`config.mk`:
```
export PLATFORM = ihp-sg13g2
export DESIGN_NAME = alu_unit
export DESIGN_NICKNAME = d
export VERILOG_FILES = /design/src/rtl/alu_pkg.sv /design/src/rtl/alu_muldiv_iter.sv /design/src/rtl/alu_unit.sv
export SDC_FILE = /design/constraint.sdc
export NUM_CORES = 1
export LEC_CHECK = 0
export BUFFER_PORTS_ARGS = -buffer_cell sg13g2_buf_2
export CAP_MARGIN = 20
export CORE_MARGIN = 20
export CORE_UTILIZATION = 37
export CTS_CLUSTER_DIAMETER = 150
export DETAILED_ROUTE_END_ITERATION = 8
export PLACE_DENSITY_LB_ADDON = 0.05
export SYNTH_ARGS = -nofsm -noshare
export SYNTH_HDL_FRONTEND = slang
export SYNTH_SLANG_ARGS = --single-unit
```
`constraint.sdc`:
```
create_clock -name clk -period 2.6 [get_ports clk]
set_clock_uncertainty 0.1 [all_clocks]
set_input_delay 0.26 -clock clk [delete_from_list [all_inputs] [get_ports clk]]
set_output_delay 0.26 -clock clk [all_outputs]
set_load 0.03 [all_outputs]
```
`src/rtl/alu_pkg.sv`:
```
// Shared definitions for the ALU and its control unit: opcode encoding,
// handshake FSM states and the default datapath width.
package alu_pkg;

  localparam int DEFAULT_WIDTH = 16;

  typedef enum logic [2:0] {
    ALU_ADD  = 3'b000,
    ALU_SUB  = 3'b001,
    ALU_MUL  = 3'b010,
    ALU_DIV  = 3'b011,
    OP_LOAD  = 3'b100,
    OP_STORE = 3'b101,
    ALU_AND  = 3'b110,
    ALU_XOR  = 3'b111
  } alu_opcode_e;

  typedef enum logic [1:0] {
    IDLE = 2'd0,
    BUSY = 2'd1,
    HOLD = 2'd2
  } alu_state_e;

endpackage

```
`src/rtl/alu_muldiv_iter.sv`:
```
// Iterative unsigned shift-add multiplier / restoring divider, one step per cycle.
// The divider path exists only when ALU_DIV_EN is defined.
module alu_muldiv_iter
  import alu_pkg::*;
#(
  parameter int WIDTH = DEFAULT_WIDTH
) (
  input  logic             clk,
  input  logic             reset,
  input  logic             i_load,
`ifdef ALU_DIV_EN
  input  logic             i_isDiv,
`endif
  input  logic [WIDTH-1:0] i_a,
  input  logic [WIDTH-1:0] i_b,
  output logic             o_last,
  output logic [WIDTH-1:0] o_nextHi,
  output logic [WIDTH-1:0] o_nextLo
);

  localparam int CW = $clog2(WIDTH);

  logic [WIDTH-1:0] r_hi;
  logic [WIDTH-1:0] r_lo;
  logic [WIDTH-1:0] r_b;
  logic [CW-1:0]    r_count;
  logic             r_active;
`ifdef ALU_DIV_EN
  logic             r_isDiv;
`endif

  logic [WIDTH:0]   w_sum;
  logic [WIDTH-1:0] w_mulHi;
  logic [WIDTH-1:0] w_mulLo;

  // Multiply step: conditionally add the multiplicand into the high half,
  // then shift {carry, hi, lo} right by one.
  assign w_sum   = {1'b0, r_hi} + (r_lo[0] ? {1'b0, r_b} : '0);
  assign w_mulHi = w_sum[WIDTH:1];
  assign w_mulLo = {w_sum[0], r_lo[WIDTH-1:1]};

`ifdef ALU_DIV_EN
  logic [WIDTH:0]   w_shRem;
  logic [WIDTH+1:0] w_diff;
  logic             w_borrow;
  logic [WIDTH-1:0] w_divHi;
  logic [WIDTH-1:0] w_divLo;

  // Restoring step: shift the next dividend bit into the remainder and keep
  // the trial subtraction only when it does not go negative.
  assign w_shRem  = {r_hi, r_lo[WIDTH-1]};
  assign w_diff   = {1'b0, w_shRem} - {2'b00, r_b};
  assign w_borrow = w_diff[WIDTH+1];
  assign w_divHi  = w_borrow ? w_shRem[WIDTH-1:0] : w_diff[WIDTH-1:0];
  assign w_divLo  = {r_lo[WIDTH-2:0], ~w_borrow};

  assign o_nextHi = r_isDiv ? w_divHi : w_mulHi;
  assign o_nextLo = r_isDiv ? w_divLo : w_mulLo;
`else
  assign o_nextHi = w_mulHi;
  assign o_nextLo = w_mulLo;
`endif

  assign o_last = r_active && (r_count == CW'(WIDTH - 1));

  always_ff @(posedge clk) begin
    if (reset) begin
      r_hi     <= '0;
      r_lo     <= '0;
      r_b      <= '0;
      r_count  <= '0;
      r_active <= 1'b0;
`ifdef ALU_DIV_EN
      r_isDiv  <= 1'b0;
`endif
    end else if (i_load) begin
      r_hi     <= '0;
      r_lo     <= i_a;
      r_b      <= i_b;
      r_count  <= '0;
      r_active <= 1'b1;
`ifdef ALU_DIV_EN
      r_isDiv  <= i_isDiv;
`endif
    end else if (r_active) begin
      r_hi    <= o_nextHi;
      r_lo    <= o_nextLo;
      r_count <= r_count + 1'b1;
      if (o_last) begin
        r_active <= 1'b0;
      end
    end
  end

endmodule

```
`src/rtl/alu_unit.sv`:
```
// Multi-cycle integer ALU with level-start / pulse-done handshake.
// Optional divider enabled by defining ALU_DIV_EN; otherwise opcode 011 is illegal.
module alu_unit
  import alu_pkg::*;
#(
  parameter int WIDTH = DEFAULT_WIDTH
) (
  input  logic             clk,
  input  logic             reset,
  input  logic             alu_start,
  input  logic [2:0]       alu_opcode,
  input  logic [WIDTH-1:0] alu_a,
  input  logic [WIDTH-1:0] alu_b,
  output logic [WIDTH:0]   alu_result_low,
  output logic [WIDTH:0]   alu_result_high,
  output logic             alu_done,
  output logic             alu_busy,
  output logic             alu_error
);

  alu_state_e       r_state;
  logic [WIDTH:0]   r_low;
  logic [WIDTH:0]   r_high;
  logic             r_done;
  logic             r_busy;
  logic             r_error;

  alu_opcode_e      w_op;
  logic             w_accept;
  logic             w_load;
  logic             w_last;
  logic [WIDTH-1:0] w_nextHi;
  logic [WIDTH-1:0] w_nextLo;
  logic [WIDTH:0]   w_add;
  logic [WIDTH:0]   w_sub;

  assign w_op     = alu_opcode_e'(alu_opcode);
  assign w_accept = (r_state == IDLE) && alu_start;
  assign w_add    = {1'b0, alu_a} + {1'b0, alu_b};
  assign w_sub    = {1'b0, alu_a} - {1'b0, alu_b};

`ifdef ALU_DIV_EN
  logic w_isDiv;
  assign w_isDiv = (w_op == ALU_DIV);
  // Divide-by-zero finishes in the accept cycle, so only a nonzero divisor starts the iterator.
  assign w_load  = w_accept && ((w_op == ALU_MUL) || (w_isDiv && (alu_b != '0)));
`else
  assign w_load  = w_accept && (w_op == ALU_MUL);
`endif

  alu_muldiv_iter #(
    .WIDTH(WIDTH)
  ) u_iter (
    .clk     (clk),
    .reset   (reset),
    .i_load  (w_load),
`ifdef ALU_DIV_EN
    .i_isDiv (w_isDiv),
`endif
    .i_a     (alu_a),
    .i_b     (alu_b),
    .o_last  (w_last),
    .o_nextHi(w_nextHi),
    .o_nextLo(w_nextLo)
  );

  always_ff @(posedge clk) begin
    if (reset) begin
      r_state <= IDLE;
      r_low   <= '0;
      r_high  <= '0;
      r_done  <= 1'b0;
      r_busy  <= 1'b0;
      r_error <= 1'b0;
    end else begin
      r_done <= 1'b0;
      case (r_state)
        IDLE: begin
          if (alu_start) begin
            r_busy <= 1'b1;
            case (w_op)
              ALU_ADD: begin
                r_low   <= w_add;
                r_high  <= '0;
                r_error <= 1'b0;
                r_done  <= 1'b1;
                r_state <= HOLD;
              end
              ALU_SUB: begin
                r_low   <= w_sub;
                r_high  <= '0;
                r_error <= 1'b0;
                r_done  <= 1'b1;
                r_state <= HOLD;
              end
              ALU_AND: begin
                r_low   <= {1'b0, alu_a & alu_b};
                r_high  <= '0;
                r_error <= 1'b0;
                r_done  <= 1'b1;
                r_state <= HOLD;
              end
              ALU_XOR: begin
                r_low   <= {1'b0, alu_a ^ alu_b};
                r_high  <= '0;
                r_error <= 1'b0;
                r_done  <= 1'b1;
                r_state <= HOLD;
              end
              ALU_MUL: begin
                r_state <= BUSY;
              end
`ifdef ALU_DIV_EN
              ALU_DIV: begin
                if (alu_b == '0) begin
                  r_low   <= {1'b0, {WIDTH{1'b1}}};
                  r_high  <= {1'b0, alu_a};
                  r_error <= 1'b1;
                  r_done  <= 1'b1;
                  r_state <= HOLD;
                end else begin
                  r_state <= BUSY;
                end
              end
`endif
              default: begin
                r_low   <= '0;
                r_high  <= '0;
                r_error <= 1'b1;
                r_done  <= 1'b1;
                r_state <= HOLD;
              end
            endcase
          end
        end
        BUSY: begin
          if (w_last) begin
            r_low   <= {1'b0, w_nextLo};
            r_high  <= {1'b0, w_nextHi};
            r_error <= 1'b0;
            r_done  <= 1'b1;
            r_state <= HOLD;
          end
        end
        // Wait for the requester to drop its level start so it cannot retrigger.
        HOLD: begin
          if (!alu_start) begin
            r_busy  <= 1'b0;
            r_state <= IDLE;
          end
        end
        default: begin
          r_busy  <= 1'b0;
          r_state <= IDLE;
        end
      endcase
    end
  end

  assign alu_result_low  = r_low;
  assign alu_result_high = r_high;
  assign alu_done        = r_done;
  assign alu_busy        = r_busy;
  assign alu_error       = r_error;

endmodule

```
==> results.yml, run 1 <==
outcome:
  status: "complete, but fails checks"
  violations: "max-fanout violations"
sta:
  fmax_ghz: 0.424
  hold_slack_ns: 0.0597
  relSlewSlack_pct: 84.5
  min_period_ns: 2.36
  tightest_slew_ns: 0.389
  slew_viol_final: 0
  fin_ws_ns: 0.244
  hold_viol: 0
  tns_ns: 0
  rsz0062_at_grt: "no"
  fin_crit_sh_pct: 90.6
  setup_viol: 0
  drv_fanout: 1
placement:
  gp_congestion: 0.514
  dp_hpwl_um: 28900
  place_ws_ns: 0.0817
  post_dp_cell_area_sq_mm: 0.0152
  io_buffers: 73
route:
  ant_nets: 0
  via_per_inst: 6.16
  wl_metal3_um: 14900
  wl_um: 35100
  wl_metal4_um: 1150
  drt_iter0_markers: 491
  routedWlPerCell_um: 27.3
  metal2Wirelength_um: 19100
  drc_errors: 0
  routed-via-count: 7938
  drt-pass1-iter-count: 5
clock_tree:
  holdBufCountCts: 0
  clk_latency_ns: 0.30
  cts-root-buf: "buf_8"
  cts-resized-gates: 0
  cts_max_level: 4
  clock_path_buffers: 2
  cts.clk_slew.worst_paths_ns: 0.03
  cts_tree: "built"
  cts_buffers: 17
  clock-sinks: 91
  postCtsSetupBuffers: 0
cells_and_area:
  layout_commonest_cell: "nand2_1"
  n_fill_cell: 2392
  layout_common_cells: "nand2_1 (144), nor2_1 (120), buf_1 (113)"
  diodes: 0
  final_area_sq_mm: 0.0159
  drive_gt1_share_pct: 7.84
  area_growth_pct: 14.2
  nets: 1323
die:
  well_tap_count: 0
  fp.dieArea_sq_mm: 0.0548
  die_w_um: 234
  io_pins: 75
  rows: 50
  start_util_pct: 38.0
  dieHeight_um: 234
  core_area_sq_mm: 0.0367
setup_path:
  cp_data_arrival_time_ns: 2.44
  path_max_fanout: 5
  cp-start-kind: "flip-flop"
  crit_path_end_kind: "flip-flop"
  required_ns: 2.68
  path_class: "reg2reg"
  startpoint: "u_iter.r_b[4]"
  r2r_start: "u_iter.r_b[4]"
  rrSetupSlack_ns: 0.24
worst_hold_path:
  min_path_type: "in2reg"
  holdCritStartpoint: "reset"
pwr:
  p_clk_share_pct: 35.5
  ir_drop_mv: 13.8
  power.total_mw: 3.90
  p_sw_uw: 827
  power.density_mw_per_mm2: 245
  power.leakage_nw: 1340
  power_frac_seq_pct: 50.6
  comb_power_share_pct: 14.0
  switching_share_pct: 21.2
  p_int_mw: 3.07
global_routing:
  antenna_found_initial: 0
  grt-ovfl-total: 0
  grtUsageTotal_pct: 8.60
  grt_start_max_net_pins: 17
  grt_pass1_vias: 7895
  grt_pass1_wl_um: 54500
yosys:
  synthCells: 1101
  synth_warnings: 1
  yosysSeqAreaShare_pct: 32.0
  ys_ff_latch: 91
  synth_area_sq_mm: 0.0139
  syn_avg_cell_area_sq_um: 12.7
  ys_types: 34
  ys.flop_type: "dfrbpq_1"
run:
  cap_violations: 0
layout make-up:
| cell class | count | area (sq um) | share of cell area [%] |
|---|---|---|---|
| Tie cell | 92 | 668 | 4.19 |
| Clock buffer | 17 | 749 | 4.70 |
| Inverter | 46 | 250 | 1.57 |
| Timing Repair Buffer | 188 | 1500 | 9.42 |
| Multi-Input combinational cell | 849 | 8270 | 51.9 |
| Sequential cell | 91 | 4460 | 28.0 |
| Clock inverter | 5 | 27.2 | 0.171 |
metrics by stage:
| step | utilization, % | std cells |
|---|---|---|
| after floorplan | - | 1191 |
| after global placement | 41.3 | 1266 |
| after detailed placement | 41.3 | 1266 |
| after CTS | 43.5 | 1288 |
| after global routing | 43.5 | 1288 |
| final | 43.5 | 1288 |
Yosys cell counts, types with 2 or more instances:
library cell | number | area (sq um)
nand2_1 | 144 | 1050
nor2_1 | 120 | 871
dfrbpq_1 | 91 | 4460
buf_1 | 90 | 653
a21oi_1 | 84 | 762
o21ai_1 | 78 | 708
nand3_1 | 60 | 544
xnor2_1 | 57 | 827
nor3_1 | 53 | 481
a221oi_1 | 50 | 726
inv_1 | 46 | 250
nor2b_1 | 36 | 327
and2_1 | 22 | 200
xor2_1 | 22 | 319
a22oi_1 | 19 | 206
or2_1 | 18 | 163
a21o_1 | 17 | 216
buf_2 | 14 | 127
nand2b_1 | 12 | 109
nand3b_1 | 11 | 140
nand4_1 | 9 | 98.0
nor4_1 | 8 | 87.1
and3_1 | 5 | 63.5
buf_4 | 5 | 72.6
nor4_2 | 5 | 109
or3_1 | 5 | 63.5
buf_8 | 4 | 94.3
mux2_1 | 4 | 72.6
or4_1 | 4 | 58.1
nor2_2 | 3 | 32.7
and4_1 | 2 | 29.0
power groups by stage:
stage,Sequential [mW],Combinational (mW),Clock [mW]
finish,1.97,0.544,1.38
global route,1.97,0.604,1.46
CTS,1.97,0.541,1.41
detailed placement,1.99,0.540,0
global placement,1.99,0.542,0
floorplan,2.00,0.369,0
kinds of logic (layout without fill, tap and decap cells):
logic type | count (synthesis) | in the layout | share of synthesized area [%]
buffers and inverters | 159 | 256 | 8.59
xor gates and xnor gates | 79 | 79 | 8.22
and+or+nand+nor | 518 | 518 | 31.8
DFF | 91 | 91 | 32.0
other | 2 | 92 | 0.104
muxes | 4 | 4 | 0.521
AOI/OAI and AO/OA | 248 | 248 | 18.8
layer usage:
metal | vias up | global-route usage (%) | share of wire [%]
Metal1 | 4104 | - | -
Metal2 | 3652 | 22.5 | 54
Metal3 | 182 | 13.0 | 42
Metal4 | 0 | 0 | 3.3
Metal5 | - | 0 | 0
critical path: stages (launching register included):
cell      delay (ns)
dfrbpq_1        0.24
nand2_1         0.10
a221oi_1        0.31
o21ai_1         0.11
o21ai_1         0.14
o21ai_1         0.17
buf_1           0.14
and2_1          0.10
o21ai_1         0.19
a21o_1          0.17
nand3_1         0.09
xor2_1          0.15
o21ai_1         0.11
nor2b_1         0.10
registers in the layout (all words and copies together), names as in the netlist, 2 cells and up:
name	cells
r_state	2
alu_result_low	17
u_iter.r_b	16
alu_result_high	16
u_iter.r_lo	16
u_iter.r_count	4
u_iter.r_hi	16
worst paths after layout:
kind / to / cells past startpoint
max: alu_result_high[12] / 13
min: alu_error / 2
max reg2reg: alu_result_high[12] / 13
min reg2reg: alu_result_high[15] / 2
No activity file was read; power rests on OpenSTA's default activity.
==> run 2: changes to the inputs <==
--- a/config.mk
+++ b/config.mk
@@ -5,6 +5,7 @@
 export SDC_FILE = /design/constraint.sdc
 export NUM_CORES = 1
 export LEC_CHECK = 0
+export ABC_AREA = 1
 export BUFFER_PORTS_ARGS = -buffer_cell sg13g2_buf_2
 export CAP_MARGIN = 20
 export CORE_MARGIN = 20
@@ -12,6 +13,7 @@
 export CTS_CLUSTER_DIAMETER = 150
 export DETAILED_ROUTE_END_ITERATION = 8
 export PLACE_DENSITY_LB_ADDON = 0.05
+export SLEW_MARGIN = 0
 export SYNTH_ARGS = -nofsm -noshare
 export SYNTH_HDL_FRONTEND = slang
 export SYNTH_SLANG_ARGS = --single-unit
==> run 2 against run 1 <==
- the flow still finishes with violations (max-fanout violations)
- worst setup slack gained 0.041 ns
- non-clock buffer count shrank 57
- clock-buffer cell count is the same
- synthesized cell count shrank 24%
- cell area shrank 18%
- power shrank 3.3%
- hold slack lost 0.034 ns
- die area shrank 18%
- largest cell class unchanged
==> results.yml, run 2 <==
cells_and_area:
  drive_gt1_share_pct: 11.5
  diodes: 0
  layout_common_cells: "a21oi_1 (143), nand2_1 (124), inv_1 (98)"
  n_fill_cell: 1832
  layout_commonest_cell: "a21oi_1"
  largest_register_ffs: 17
  area_growth_pct: 19.9
  nets: 1072
  fin_util_pct: 45.8
clock_tree:
  clock_path_buffers: 2
  cts_max_level: 4
  clk_latency_ns: 0.30
  cts_buffers: 17
  clock-sinks: 91
  cts-root-buf: "buf_8"
  cts.clk_slew.worst_paths_ns: 0.03
  postCtsSetupBuffers: 0
  cts-resized-gates: 0
  holdBufCountCts: 0
  cts_tree: "built"
route:
  drc_errors: 0
  routed-via-count: 5732
  drt_iter0_markers: 186
  wl_um: 24000
  routedWlPerCell_um: 23.2
  via_per_inst: 5.53
  ant_nets: 0
  drt-pass1-iter-count: 4
die:
  well_tap_count: 0
  die_w_um: 212
  rows: 44
  start_util_pct: 38.2
  dieHeight_um: 212
  core_area_sq_mm: 0.0285
  io_pins: 75
  fp.dieArea_sq_mm: 0.0448
global_routing:
  grtUsageTotal_pct: 7.27
  grt-ovfl-total: 0
  grt_start_max_net_pins: 17
  grt_pass1_wl_um: 37100
  antenna_found_initial: 0
  grt_pass1_vias: 5721
yosys:
  yosysSeqAreaShare_pct: 40.9
  ys.flop_type: "dfrbpq_1"
  synth_commonest_cells: "a21oi_1 (143), nand2_1 (124), inv_1 (93), dfrbpq_1 (91), o21ai_1 (86)"
  synth_area_sq_mm: 0.0109
  ys_top_cells_by_area: "dfrbpq_1 (41%), a21oi_1 (12%), nand2_1 (8.3%), o21ai_1 (7.2%), inv_1 (4.6%)"
  synth_warnings: 1
  synth_top_area_share_pct: 40.9
  yosysTopAreaCell: "dfrbpq_1"
  yosysMostFrequentCell: "a21oi_1"
  syn_avg_cell_area_sq_um: 13.0
  synthCells: 835
  ys_ff_latch: 91
  ys_types: 31
pwr:
  power.leakage_nw: 1000
  ir_drop_mv: 12.9
  power.density_mw_per_mm2: 289
  power.total_mw: 3.77
sta:
  setup_viol: 0
  hold_viol: 0
  fin_crit_sh_pct: 89.0
  drv_fanout: 1
  fmax_ghz: 0.432
  tightest_slew_ns: 0.345
  min_period_ns: 2.31
  relSlewSlack_pct: 86.3
  rsz0062_at_grt: "no"
  tns_ns: 0
  slew_viol_final: 0
setup_path:
  required_ns: 2.67
  path_class: "reg2reg"
  cp-start-kind: "flip-flop"
  path_max_fanout: 7
  crit_path_end_kind: "flip-flop"
  cp_data_arrival_time_ns: 2.39
run:
  cap_violations: 0
worst_hold_path:
  min_path_type: "in2reg"
placement:
  dp_hpwl_um: 19500
  gp_congestion: 0.502
  io_buffers: 73
outcome:
  status: "complete, but fails checks"
  violations: "max-fanout violations"
==> run 2: power by group <==
part / total, mW / switching (mW) / internal (mW)
registers: 1.99 / 0.0218 / 1.96
logic: 0.397 / 0.262 / 0.135
clock network: 1.39 / 0.458 / 0.927
total: 3.77 / 0.742 / 3.03
==> run 2: cell type report <==
class / instances / area (sq um) / share of cell area, %
inverters: 95 / 524 / 4.01
repair buffers: 131 / 1080 / 8.29
clock inverters: 5 / 27.2 / 0.208
tie cells: 92 / 668 / 5.11
multi-input cells: 606 / 5550 / 42.5
clock buffers: 17 / 749 / 5.74
flip-flops and latches: 91 / 4460 / 34.1
==> run 2: logic make-up after synthesis <==
group,share of synthesized area [%]
DFF,40.9
buffers and inverters,7.95
AOI/OAI and AO/OA,22.8
and+or+nand+nor,24.1
xor gates and xnor gates,4.13
other,0.133
==> run 2: worst paths after layout <==
check | slack [ns] | cells after the start | to | startpoint
worst min register to register | 0.20 | 2 | alu_result_high[0] | alu_result_high[0]
worst min-delay path | 0.03 | 2 | u_iter.r_lo[6] | reset
worst max-delay path | 0.29 | 20 | alu_result_high[15] | u_iter.r_lo[0]
worst max register to register | 0.29 | 20 | alu_result_high[15] | u_iter.r_lo[0]
==> run 2: per-layer routing <==
layer   global-route usage, %  wire length [um]  vias up  share of wire, %
Metal1                      -                 -     3149                 -
Metal2                   16.8             12300     2532                51
Metal3                   12.6             11300       51                47
Metal4                 0.0396               427        0               1.8
Metal5                      0                 0        -                 0
==> run 2: stage by stage <==
stage	setup WS (ns)	instances	area, sq um	hold WS (ns)
floorplan	0.406	925	11500	0.175
global placement	0.148	1015	12300	0.192
detailed placement	0.0996	1015	12300	0.194
CTS	0.261	1037	13100	0.00727
global route	0.0502	1037	13100	0.00574
finish	0.285	1037	13100	0.0259
==> run 2: critical path, stage by stage (launching register included) <==
cell	delay, ns
dfrbpq_1	0.22
buf_1	0.17
a21oi_1	0.09
nor2b_1	0.10
nand2_1	0.07
and2_1	0.09
a21oi_1	0.11
o21ai_1	0.13
a21oi_2	0.10
nand2_1	0.08
nand3_1	0.06
nand3_1	0.08
nand2_1	0.06
nand3_1	0.08
nand2_1	0.07
nand2_2	0.06
o21ai_1	0.13
nand3_1	0.16
nand2_1	0.08
nand3_1	0.08
a21oi_1	0.07
==> run 3: changes to the inputs <==
--- a/config.mk
+++ b/config.mk
@@ -9,7 +9,7 @@
 export BUFFER_PORTS_ARGS = -buffer_cell sg13g2_buf_2
 export CAP_MARGIN = 20
 export CORE_MARGIN = 20
-export CORE_UTILIZATION = 37
+export CORE_UTILIZATION = 40
 export CTS_CLUSTER_DIAMETER = 150
 export DETAILED_ROUTE_END_ITERATION = 8
 export PLACE_DENSITY_LB_ADDON = 0.05
==> run 3 against run 2 <==
- the flow still finishes with violations (max-fanout violations)
- clock-buffer cell count unchanged
- cell area increased by 0.12%
- critical path depth unchanged
- clock power about the same
- non-clock buffer count increased by 2
- worst setup slack improved by 0.023 ns
- die area decreased by 6.1%
- via count decreased by 1.8%
- first-iteration DRC count increased by 29%
- register-to-register slack improved by 0.02 ns
- hold slack improved by 0.033 ns
==> results.yml, run 3 (synthesis gave the netlist of run 2 again) <==
outcome:
  status: "complete, but fails checks"
  violations: "max-fanout violations"
cells_and_area:
  largest_register_ffs: 17
  diodes: 0
  drive_gt1_share_pct: 11.5
  n_fill_cell: 1656
  nets: 1074
  layout_common_cells: "a21oi_1 (143), nand2_1 (124), inv_1 (98)"
  layout_commonest_cell: "a21oi_1"
  area_growth_pct: 20.1
  final_area_sq_mm: 0.0131
route:
  drt_iter0_markers: 240
  wl_um: 23900
  ant_nets: 0
  via_per_inst: 5.42
  routed-via-count: 5631
  drc_errors: 0
  routedWlPerCell_um: 23.0
  drt-pass1-iter-count: 4
placement:
  gp_congestion: 0.515
  place_ws_ns: 0.123
  dp_hpwl_um: 19400
  io_buffers: 73
  post_dp_cell_area_sq_mm: 0.0123
clock_tree:
  cts.clk_slew.worst_paths_ns: 0.03
  cts-root-buf: "buf_8"
  cts_max_level: 4
  clock_path_buffers: 2
  postCtsSetupBuffers: 0
  holdBufCountCts: 0
  clock-sinks: 91
  cts-resized-gates: 0
  clk_latency_ns: 0.30
  cts_tree: "built"
  cts_buffers: 17
sta:
  drv_fanout: 1
  relSlewSlack_pct: 85.6
  rsz0062_at_grt: "no"
  fin_ws_ns: 0.308
  min_period_ns: 2.29
  tns_ns: 0
  setup_viol: 0
  fin_crit_sh_pct: 88.1
  tightest_slew_ns: 0.361
  fmax_ghz: 0.436
  hold_viol: 0
  slew_viol_final: 0
die:
  dieHeight_um: 205
  rows: 42
  start_util_pct: 41.7
  core_area_sq_mm: 0.0261
  fp.dieArea_sq_mm: 0.0420
  die_w_um: 205
  io_pins: 75
  well_tap_count: 0
global_routing:
  grt-ovfl-total: 0
  grt_pass1_vias: 5673
  grt_start_max_net_pins: 17
  antenna_found_initial: 0
  grtUsageTotal_pct: 7.70
  grt_pass1_wl_um: 37000
setup_path:
  crit_path_end_kind: "flip-flop"
  path_class: "reg2reg"
  cp-start-kind: "flip-flop"
  cp_data_arrival_time_ns: 2.36
  path_max_fanout: 7
  required_ns: 2.67
pwr:
  power.density_mw_per_mm2: 288
  ir_drop_mv: 7.62
  power.total_mw: 3.76
  power.leakage_nw: 856
run:
  cap_violations: 0
worst_hold_path:
  min_path_type: "in2reg"
==> run 3: cell types whose count changed in the layout (fill, tap and decap cells not counted) <==
cell,previous run,this run
buf_1,58,59
buf_2,73,74
==> run 3: area by class of cell <==
class	count	area, sq um	share of cell area, %
multi-input combinational	606	5550	42.4
sequential	91	4460	34.1
timing repair buffer	133	1100	8.41
clock buffer	17	749	5.73
tie	92	668	5.11
inverter	95	524	4.01
clock inverter	5	27.2	0.208
==> run 3: per-layer routing <==
| layer | global-route usage, % | wire (um) | up-vias |
|---|---|---|---|
| Metal5 | 0 | 43 | - |
| Metal2 | 17.8 | 12300 | 2428 |
| Metal3 | 13.4 | 11200 | 60 |
| Metal1 | - | - | 3140 |
| Metal4 | 0.116 | 452 | 3 |
==> run 3: worst max-delay path, stage by stage (launching register included) <==
cell and delay, ns:
dfrbpq_1 0.21, buf_1 0.16, a21oi_1 0.09, nor2b_1 0.10, nand2_1 0.07, and2_1 0.08, a21oi_1 0.12, o21ai_1 0.13
a21oi_2 0.10, nand2_1 0.08, nand3_1 0.06, nand3_1 0.09, nand2_1 0.07, nand3_1 0.08, nand2_1 0.06, nand2_2 0.06
o21ai_1 0.13, nand3_1 0.14, nand2_1 0.07, nand3_1 0.09, a21oi_1 0.07
==> run 3: report_power, final <==
part | switching [mW] | total [mW] | internal, mW
clock network | 0.448 | 1.37 | 0.926
registers | 0.0222 | 1.99 | 1.96
logic | 0.263 | 0.399 | 0.135
total | 0.734 | 3.76 | 3.02
==> run 3: path summary, 6_finish.rpt <==
path,slack [ns],from,cells past startpoint,to
setup / recovery,0.31,u_iter.r_lo[0],20,alu_result_high[15]
hold / removal,0.06,alu_start,3,r_state[1]
setup reg to reg,0.31,u_iter.r_lo[0],20,alu_result_high[15]
hold reg to reg,0.20,alu_result_high[7],2,alu_result_high[7]
==> run 3: stage by stage <==
step | util [%] | hold WS (ns) | cells
2_1_floorplan | - | 0.175 | 925
3_3_place_gp | 47.0 | 0.194 | 1016
3_5_place_dp | 47.0 | 0.195 | 1016
4_1_cts | 50.0 | 0.0364 | 1038
5_1_grt | 50.0 | 0.0444 | 1039
6_report | 50.0 | 0.0586 | 1039
